## config.mk

```make
export PLATFORM = asap7
export DESIGN_NAME = ser_to_sym
export DESIGN_NICKNAME = d
export VERILOG_FILES = /design/src/rtl/ser_to_sym_pkg.sv /design/src/rtl/ser_to_sym_sync_fifo.sv /design/src/rtl/ser_to_sym.sv
export SDC_FILE = /design/constraint.sdc
export NUM_CORES = 1
export LEC_CHECK = 0
export ABC_AREA = 1
export BUFFER_PORTS_ARGS = -buffer_cell BUFx2_ASAP7_75t_R
export CORE_MARGIN = 0.75
export CORE_UTILIZATION = 55
export CORNER = TC
export CTS_CLUSTER_SIZE = 40
export DETAILED_ROUTE_END_ITERATION = 8
export GPL_ROUTABILITY_DRIVEN = 0
export PLACE_DENSITY = 0.82
export SLEW_MARGIN = 0
export SYNTH_ARGS = -nofsm -noshare
export SYNTH_HDL_FRONTEND = slang
export SYNTH_HIERARCHICAL = 1
export SYNTH_MINIMUM_KEEP_SIZE = 0
export SYNTH_SLANG_ARGS = --single-unit
```

## constraint.sdc

```tcl
# times in ps, capacitances in fF
create_clock -name clk -period 535 [get_ports clk]
set_clock_uncertainty 20 [all_clocks]
set_input_delay 107 -clock clk [delete_from_list [all_inputs] [get_ports clk]]
set_output_delay 107 -clock clk [all_outputs]
set_load 5 [all_outputs]
```

## src/rtl/ser_to_sym_pkg.sv

```systemverilog
// Shared types and helpers for the serial-to-symbol packer.
// Contents: FSM state enum, width of the bps_sel port for a given MAX_BPS,
//           and the bit placement index inside a symbol.
package ser_to_sym_pkg;

    typedef enum logic {
        IDLE    = 1'b0,
        COLLECT = 1'b1
    } state_t;

    // bps_sel must be able to hold MAX_BPS itself, plus illegal values above it
    function automatic int bps_sel_width(input int max_bps);
        return $clog2(max_bps) + 1;
    endfunction

    // Symbol bit index for the k-th received bit of a symbol
    function automatic int place_idx(input int k, input int bps, input bit msb_first);
        return msb_first ? (bps - 1 - k) : k;
    endfunction

endpackage

```

## src/rtl/ser_to_sym_sync_fifo.sv

```systemverilog
// Small synchronous FIFO with async active-high reset.
// Ports: clk, rst; push/push_data write side; pop read side;
//        head = current oldest entry, full/empty flags from the registered count.
// The head is read straight out of the storage registers, so it only changes
// on a clock edge and there is no combinational path from push/pop to it.
module sync_fifo #(
    parameter int WIDTH = 4,
    parameter int DEPTH = 4
) (
    input  logic             clk,
    input  logic             rst,
    input  logic             push,
    input  logic [WIDTH-1:0] push_data,
    input  logic             pop,
    output logic [WIDTH-1:0] head,
    output logic             full,
    output logic             empty
);
    localparam int AW = (DEPTH > 1) ? $clog2(DEPTH) : 1;

    logic [WIDTH-1:0] mem [DEPTH];
    logic [AW-1:0]    wr_ptr;
    logic [AW-1:0]    rd_ptr;
    logic [AW:0]      count;
    logic             do_push;
    logic             do_pop;

    assign full    = (count == (AW+1)'(DEPTH));
    assign empty   = (count == '0);
    assign do_push = push & ~full;
    assign do_pop  = pop & ~empty;
    assign head    = mem[rd_ptr];

    always_ff @(posedge clk or posedge rst) begin
        if (rst) begin
            for (int i = 0; i < DEPTH; i++) mem[i] <= '0;
            wr_ptr <= '0;
            rd_ptr <= '0;
            count  <= '0;
        end else begin
            if (do_push) begin
                mem[wr_ptr] <= push_data;
                wr_ptr      <= wr_ptr + 1'b1;
            end
            if (do_pop) rd_ptr <= rd_ptr + 1'b1;
            case ({do_push, do_pop})
                2'b10:   count <= count + 1'b1;
                2'b01:   count <= count - 1'b1;
                default: count <= count;
            endcase
        end
    end

endmodule

```

## src/rtl/ser_to_sym.sv

```systemverilog
// Serial-to-symbol packer: one bit per accepted beat, BPS bits per symbol,
// symbols queued in an output FIFO.
// Ports: clk, rst (async, active high); bps_sel latched on SOF;
//        in_valid/in_bit/in_sof/in_eof/in_ready serial input handshake;
//        sym_valid/sym_data/sym_ready symbol output handshake;
//        align_err one-cycle pulse on SOF mid-symbol; cfg_err sticky bad bps_sel.
//
// state   | meaning
// --------+-----------------------------------------------------------
// IDLE    | waiting for SOF; non-SOF beats are accepted and dropped
// COLLECT | inside a frame, packing bits into the current symbol
module ser_to_sym
    import ser_to_sym_pkg::*;
#(
    parameter int MAX_BPS    = 4,
    parameter int FIFO_DEPTH = 4,
    parameter bit MSB_FIRST  = 1'b1
) (
    input  logic                              clk,
    input  logic                              rst,
    input  logic [bps_sel_width(MAX_BPS)-1:0] bps_sel,
    input  logic                              in_valid,
    input  logic                              in_bit,
    input  logic                              in_sof,
    input  logic                              in_eof,
    output logic                              in_ready,
    output logic                              sym_valid,
    output logic [MAX_BPS-1:0]                sym_data,
    input  logic                              sym_ready,
    output logic                              align_err,
    output logic                              cfg_err
);
    localparam int              BW      = bps_sel_width(MAX_BPS);
    localparam logic [BW-1:0]   BPS_MAX = BW'(MAX_BPS);

    state_t             state;
    state_t             state_nxt;
    logic [BW-1:0]      bps_q;
    logic [BW-1:0]      bps_nxt;
    logic [BW-1:0]      cnt_q;
    logic [BW-1:0]      k_cur;
    logic [BW-1:0]      cnt_inc;
    logic [MAX_BPS-1:0] sreg_q;
    logic [MAX_BPS-1:0] sreg_nxt;
    logic               accept;
    logic               start;
    logic               store;
    logic               do_push;
    logic               sel_legal;
    logic               fifo_full;
    logic               fifo_empty;

    // in_ready comes only from the registered FIFO count
    assign in_ready  = ~fifo_full;
    assign accept    = in_valid & in_ready;
    assign start     = accept & in_sof;
    assign store     = accept & (in_sof | (state == COLLECT));
    assign sel_legal = (bps_sel != '0) && (int'(bps_sel) <= MAX_BPS);
    assign sym_valid = ~fifo_empty;

    always_ff @(posedge clk or posedge rst) begin
        if (rst) state <= IDLE;
        else     state <= state_nxt;
    end

    always_comb begin
        state_nxt = state;
        if (store) state_nxt = in_eof ? IDLE : COLLECT;
    end

    // SOF restarts the symbol from scratch with a freshly latched BPS,
    // whatever was in flight; the bit is then placed against that BPS.
    always_comb begin
        bps_nxt = bps_q;
        k_cur   = cnt_q;
        sreg_nxt = sreg_q;
        if (in_sof) begin
            bps_nxt  = sel_legal ? bps_sel : BPS_MAX;
            k_cur    = '0;
            sreg_nxt = '0;
        end
        for (int i = 0; i < MAX_BPS; i++) begin
            if (i == place_idx(int'(k_cur), int'(bps_nxt), MSB_FIRST)) sreg_nxt[i] = in_bit;
        end
        cnt_inc = k_cur + 1'b1;
        // after storing, count is always nonzero, so EOF always flushes
        do_push = store & (in_eof | (cnt_inc == bps_nxt));
    end

    always_ff @(posedge clk or posedge rst) begin
        if (rst) begin
            bps_q     <= BPS_MAX;
            cnt_q     <= '0;
            sreg_q    <= '0;
            align_err <= 1'b0;
            cfg_err   <= 1'b0;
        end else begin
            align_err <= start & (state == COLLECT) & (cnt_q != '0);
            if (start & ~sel_legal) cfg_err <= 1'b1;
            if (store) begin
                bps_q  <= bps_nxt;
                cnt_q  <= do_push ? '0 : cnt_inc;
                sreg_q <= do_push ? '0 : sreg_nxt;
            end
        end
    end

    sync_fifo #(
        .WIDTH (MAX_BPS),
        .DEPTH (FIFO_DEPTH)
    ) u_fifo (
        .clk       (clk),
        .rst       (rst),
        .push      (do_push),
        .push_data (sreg_nxt),
        .pop       (sym_ready),
        .head      (sym_data),
        .full      (fifo_full),
        .empty     (fifo_empty)
    );

endmodule

```

==> results of run 1 <==
flip-flops by register name (all words and copies together) (netlist names):
register       flops
u_fifo/mem        16
sreg_q             4
bps_q              3
cnt_q              3
u_fifo/count       3
u_fifo/rd_ptr      2
u_fifo/wr_ptr      2
align_err          1
cfg_err            1
state              1
routing by layer:
layer | track usage [%] | routed length (um)
M2 | 16.85 | 195
M3 | 17.56 | 282
M4 | 1.610 | 34
M5 | 2.308 | 12
M6 | 0 | 0
M7 | 0 | 0
how the worst min path moves through the flow:
stage / startpoint / end / slack [ps] / cells past startpoint
floorplan: cnt_q[2]$_DFFE_PP0P_ / cnt_q[2]$_DFFE_PP0P_ / 36 / 1
global placement: cnt_q[2]$_DFFE_PP0P_ / cnt_q[2]$_DFFE_PP0P_ / 38 / 1
detailed placement: cnt_q[2]$_DFFE_PP0P_ / cnt_q[2]$_DFFE_PP0P_ / 38 / 1
CTS: cnt_q[2]$_DFFE_PP0P_ / cnt_q[2]$_DFFE_PP0P_ / 37 / 1
global route: cnt_q[2]$_DFFE_PP0P_ / cnt_q[2]$_DFFE_PP0P_ / 41 / 1
finish: cnt_q[2]$_DFFE_PP0P_ / cnt_q[2]$_DFFE_PP0P_ / 38 / 1
worst max-delay path: cells and delay by family:
kind,cells,cell delay (ps)
AO/OA/AOI/OAI,3,65
buffers and inverters,5,120
AND/OR/NAND/NOR,5,147
adder cells (fa/ha/maj),1,66
cell type report:
type                       count  area, um2
tie                           36      1.575
multi-input combinational    172      18.60
sequential                    36      13.65
inverter                      54      2.449
timing repair buffer          32      2.610
clock buffer                   8     0.9477
fill                         351      21.05
tap                           58      1.691
placed cells by master (no fill, tap or decap), types with 4 or more instances in the layout:
| cell type | n |
|---|---|
| NOR2x2 | 5 |
| AND2x2 | 6 |
| NAND2x1 | 34 |
| OAI21x1 | 31 |
| AO21x1 | 24 |
| NOR3x1 | 4 |
| BUFx2 | 22 |
| INVx1 | 49 |
| XOR2x2 | 9 |
| TIEHIx1 | 36 |
| BUFx3 | 14 |
| NOR2x1 | 16 |
| NAND3x1 | 5 |
| INVx2 | 4 |
| AOI21x1 | 8 |
| DFFASRHQNx1 | 36 |
| OR3x1 | 5 |
| OR2x2 | 6 |
through the flow:
stage,hold slack (ps),cell area (um2)
detailed placement,37.97,40.58
finish,38.09,41.52
floorplan,35.90,36.90
CTS,37.37,41.52
global placement,38.11,40.58
global route,40.67,41.52
power by group through the flow:
stage | clock network, mW | logic, mW | registers (mW)
global route | 0.0602 | 0.253 | 0.139
global placement | 0 | 0.239 | 0.139
floorplan | 0 | 0.214 | 0.133
finish | 0.0575 | 0.241 | 0.137
detailed placement | 0 | 0.241 | 0.139
CTS | 0.0576 | 0.242 | 0.137
cells by family (layout without fill, tap and decap cells):
kind of cell    count (synthesis)  in the layout  synth area share [%]
compound gates                 71             71                 21.57
xor+xnor                       11             11                 4.981
fa+ha+maj                       2              2                0.9469
buf+inv                        60             94                 8.687
flops                          36             36                 38.53
other cells                     2             36                0.2470
simple gates                   88             88                 25.03
==> results_dict.tcl, run 1 <==
set metrics [dict create \
    path_clk_slew_ps 33 \
    initial_core_util_pct 56.59 \
    syn_inst 270 \
    outcome "completed" \
    tightest_slew_ps 191.8 \
    num_io_pins 18 \
    post-synth-top-count-cell "INVx1" \
    drc 0 \
    cp_slowest_cell "FAx1" \
    post-dp-hpwl_um 436.4 \
    detail_route.first_pass.iterations 2 \
    reg2reg_depth 13 \
    yosys-top-cells-count "INVx1 (49), DFFASRHQNx1 (36), NAND2x1 (34)" \
    timing.rr.end "u_fifo/mem[14]$_DFFE_PP0P_" \
    worstSetupEndpointType "flop" \
    crit_path_end "u_fifo/mem[14]$_DFFE_PP0P_" \
    synth_largest_area_cell "DFFASRHQNx1" \
    cts.repair.resized 0 \
    relSlewSlack_pct 40.05 \
    critPathRequiredTime_ps 559 \
    drtAntennaViolNets 0 \
    intPower_uw 243.5 \
    fmax_mhz 2058 \
    port_buffers 17 \
    synth_warnings 33 \
    rsz0062_at_grt "false" \
    ys_async_sr_fraction_pct 100.0 \
    synth_ff_type "DFFASRHQNx1" \
    p_leak_nw 27.98 \
    cts_setup_buffers 0 \
    slew_viol_final 0 \
    routed_wl_um 525 \
    hold_path_class "reg -> reg" \
    powerDensity_nw_per_um2 10480 \
    clkPwrFrac_pct 13.2 \
    crit_chain "BUFx2 -> BUFx3 -> BUFx3 -> NOR2x2 -> INVx1 -> FAx1 -> INVx1 -> NOR2x2 -> AO21x2 -> AND2x2 -> OAI21x1 -> OR3x1 -> NAND2x1 -> OAI21x1" \
    die-area_um2 90.71 \
    hold_buffers 0 \
    cp-startpoint "in_sof" \
    synth_area_leaders "DFFASRHQNx1 (39%), OAI21x1 (10%), NAND2x1 (8.4%), INVx1 (6.1%), AO21x1 (5.9%)" \
    grt_max_degree 24 \
    rrSetupSlack_ps 54 \
    grt-ovfl-total 0 \
    vias_per_cell 5.955 \
    synth.avg_cell_area_um2 0.1312 \
    finalPower_uw 435.0 \
    die_x_um 9.524 \
    cts_made_buffers 5 \
    fin_cells 396 \
    post-place-ws_ps -9.296 \
    slowest_delay_ps 66 \
    wire_per_inst_um 1.326 \
    syn_to_final_growth_pct 17.25 \
    cts_tree "done" \
    finalHoldViolations 0 \
    power_frac_seq_pct 31.4 \
    p_switching_uw 191.5 \
    ys_ff_latch 36 \
    grt_pass1_wl_um 920 \
    worst-path-max-fanout 8 \
    cp-start-kind "input pin" \
    die-height_um 9.524 \
    max-vdd-ir-drop_v 0.002302 \
    fp.coreArea_um2 62.58 \
    syn-cell-area_um2 35.42 \
    first_global_vias 2204 \
    tns_ps 0 \
    diodes 0 \
    max-cap-violations 0 \
    placementRows 29 \
    worstReg2RegStart "bps_q[1]$_DFFE_PP0P_" \
    synth.distinct_cells 31 \
    insertion_delay_ps 52 \
    dp_cells 388 \
    clockBufferDepth 2 \
    drtIter0Drc 28 \
    vias 2358 \
    fin_nets 348 \
    fin_crit_ps 485.9 \
    combPwrFrac_pct 55.3 \
    yosysSeqAreaShare_pct 38.53 \
    finalSetupViolCount 0 \
    crit_arrival_ps 510 \
    grt_usage_pct 7.933 \
    crit_type "in -> reg" \
    clkSinkCount 36 \
    layout-drive-gt1-share_pct 24.85 \
    yosys.area.top_type_share_pct 38.53 \
    min_period_over_period_pct 90.82 \
    sw_frac_of_total_pct 44.02 \
    post-route-util_pct 66.36 \
    root_buffer "BUFx2" \
    htree_levels 2 \
    setup_slack_ps 49.11 \
]
Power figures use the tool's default switching activity.
==> run 2, diff against run 1 <==
--- a/config.mk
+++ b/config.mk
@@ -7,7 +7,7 @@
 export LEC_CHECK = 0
 export ABC_AREA = 1
 export BUFFER_PORTS_ARGS = -buffer_cell BUFx2_ASAP7_75t_R
-export CORE_MARGIN = 0.75
+export CORE_MARGIN = 1
 export CORE_UTILIZATION = 55
 export CORNER = TC
 export CTS_CLUSTER_SIZE = 40
==> results_dict.tcl, run 2 (synthesis results as in run 1) <==
set metrics [dict create \
    cp-start-kind "input pin" \
    wl_m2_um 192 \
    largest_register_ffs 16 \
    layout-drive-gt1-share_pct 25.29 \
    whs_path_depth 1 \
    hold_buffers 0 \
    grt-ovfl-total 0 \
    post-route-util_pct 66.47 \
    finalHoldViolations 0 \
    reg2reg_depth 14 \
    num_io_pins 18 \
    root_buffer "BUFx2" \
    cts_made_buffers 5 \
    worst-path-max-fanout 7 \
    grt_max_degree 24 \
    die-height_um 10.02 \
    die-area_um2 100.5 \
    p_leak_nw 28.26 \
    timing.rr.end "u_fifo/mem[1]$_DFFE_PP0P_" \
    placementRows 29 \
    fp.coreArea_um2 62.58 \
    htree_levels 2 \
    hold_end "cnt_q[2]$_DFFE_PP0P_" \
    clkSinkCount 36 \
    top_regs "u_fifo/mem: 16 flops, sreg_q: 4 flops" \
    slew_viol_final 0 \
    cp_slowest_cell "FAx1" \
    wire_per_inst_um 1.329 \
    vias 2303 \
    dr.max_layer_used "M5" \
    die_x_um 10.02 \
    top_register "u_fifo/mem" \
    clockBufferDepth 2 \
    first_global_vias 2149 \
    path_clk_slew_ps 37 \
    initial_core_util_pct 56.59 \
    crit_chain "BUFx2 -> BUFx3 -> AOI21x1 -> XOR2x2 -> INVx1 -> FAx1 -> INVx1 -> NOR2x2 -> AO21x2 -> AND2x2 -> OAI21x1 -> NOR2x2 -> NAND2x2 -> NAND2x1 -> OAI21x1" \
    fmax_mhz 2034 \
    hold_path_class "reg -> reg" \
    tightest_slew_ps 193.4 \
    rrSetupSlack_ps 48 \
    drc 0 \
    worstSetupEndpointType "flop" \
    fin_nets 350 \
    critPathRequiredTime_ps 548 \
    relSlewSlack_pct 39.55 \
    routed-wl-m3_um 282 \
    finalSetupViolCount 0 \
    syn_to_final_growth_pct 17.46 \
    crit_arrival_ps 505 \
    fin_crit_ps 491.7 \
    cts.repair.resized 0 \
    routed_wl_um 529 \
    hp-start "cnt_q[2]$_DFFE_PP0P_" \
    final_common_cell "INVx1" \
    max-vdd-ir-drop_v 0.001876 \
    cts_setup_buffers 0 \
    outcome "completed" \
    final_cell_mix "INVx1 (49), DFFASRHQNx1 (36), TIEHIx1 (36)" \
    rsz0062_at_grt "false" \
    powerDensity_nw_per_um2 10230 \
    port_buffers 17 \
    drtAntennaViolNets 0 \
    grt_usage_pct 7.100 \
    detail_route.first_pass.iterations 3 \
    vias_per_cell 5.786 \
    insertion_delay_ps 54 \
    max-cap-violations 0 \
    tns_ps 0 \
    drtIter0Drc 39 \
    min_period_over_period_pct 91.90 \
    post-dp-hpwl_um 449.3 \
    dr_wl_m4_um 38 \
    slowest_delay_ps 71 \
    cts_tree "done" \
    diodes 0 \
    crit_type "in -> reg" \
    worstReg2RegStart "bps_q[1]$_DFFE_PP0P_" \
    grt_pass1_wl_um 921 \
]
## run 2: changes by cell type in the layout (fill, tap and decap cells not counted)
cell,previous run,this run
BUFx6f,1,3
INVx4,0,1
BUFx8,1,0
BUFx10,2,1
INVx3,1,2
## run 2: metrics by stage
step | setup slack, ps | instances | cell area, um2 | total power, mW | hold slack (ps)
floorplan | 2.842 | 304 | 36.90 | 0.3473 | 35.90
global placement | -5.535 | 390 | 40.87 | 0.3796 | 38.35
detailed placement | -17.61 | 390 | 40.87 | 0.3824 | 37.44
CTS | 44.43 | 398 | 41.60 | 0.4278 | 36.49
global route | 25.11 | 398 | 41.60 | 0.4427 | 37.59
finish | 43.33 | 398 | 41.60 | 0.4257 | 36.20
## run 2: where the power goes
part / internal (mW) / leakage [nW] / switching, mW
clock: 0.0190 / 0.827 / 0.0279
sequential: 0.109 / 5.65 / 0.0273
combinational: 0.104 / 21.8 / 0.138
total: 0.233 / 28.3 / 0.193
## run 2: worst max path at each step
stage | start | end | slack (ps) | cells past startpoint
global placement | in_sof | u_fifo/mem[1]$_DFFE_PP0P_ | -6 | 15
detailed placement | in_sof | u_fifo/mem[1]$_DFFE_PP0P_ | -18 | 15
CTS | in_sof | u_fifo/mem[1]$_DFFE_PP0P_ | 44 | 15
finish | in_sof | u_fifo/mem[1]$_DFFE_PP0P_ | 43 | 15
floorplan | in_sof | u_fifo/mem[3]$_DFFE_PP0P_ | 3 | 15
global route | bps_q[1]$_DFFE_PP0P_ | u_fifo/mem[1]$_DFFE_PP0P_ | 25 | 14
## run 2: final cells by class
cell class	instances	area (um2)
Clock buffer	6	0.5686
Clock inverter	2	0.1604
Fill cell	329	20.98
Inverter	54	2.449
Multi-Input combinational cell	172	18.60
Sequential cell	36	13.65
Tap cell	58	1.691
Tie cell	36	1.575
Timing Repair Buffer	34	2.901
## run 2: routing by layer
layer	track usage (%)	up-vias
M7	0	-
M6	0	0
M5	2.596	0
M4	1.469	16
M3	15.18	89
M2	15.23	1255
M1	-	943
## run 2: worst max-delay path: cells and delay by family
| kind | cells | cell delay, ps |
|---|---|---|
| xor gates and xnor gates | 1 | 36 |
| buffers and inverters | 4 | 91 |
| and+or+nand+nor | 5 | 123 |
| AOI/OAI and AO/OA | 4 | 73 |
| adders and majority gates | 1 | 71 |
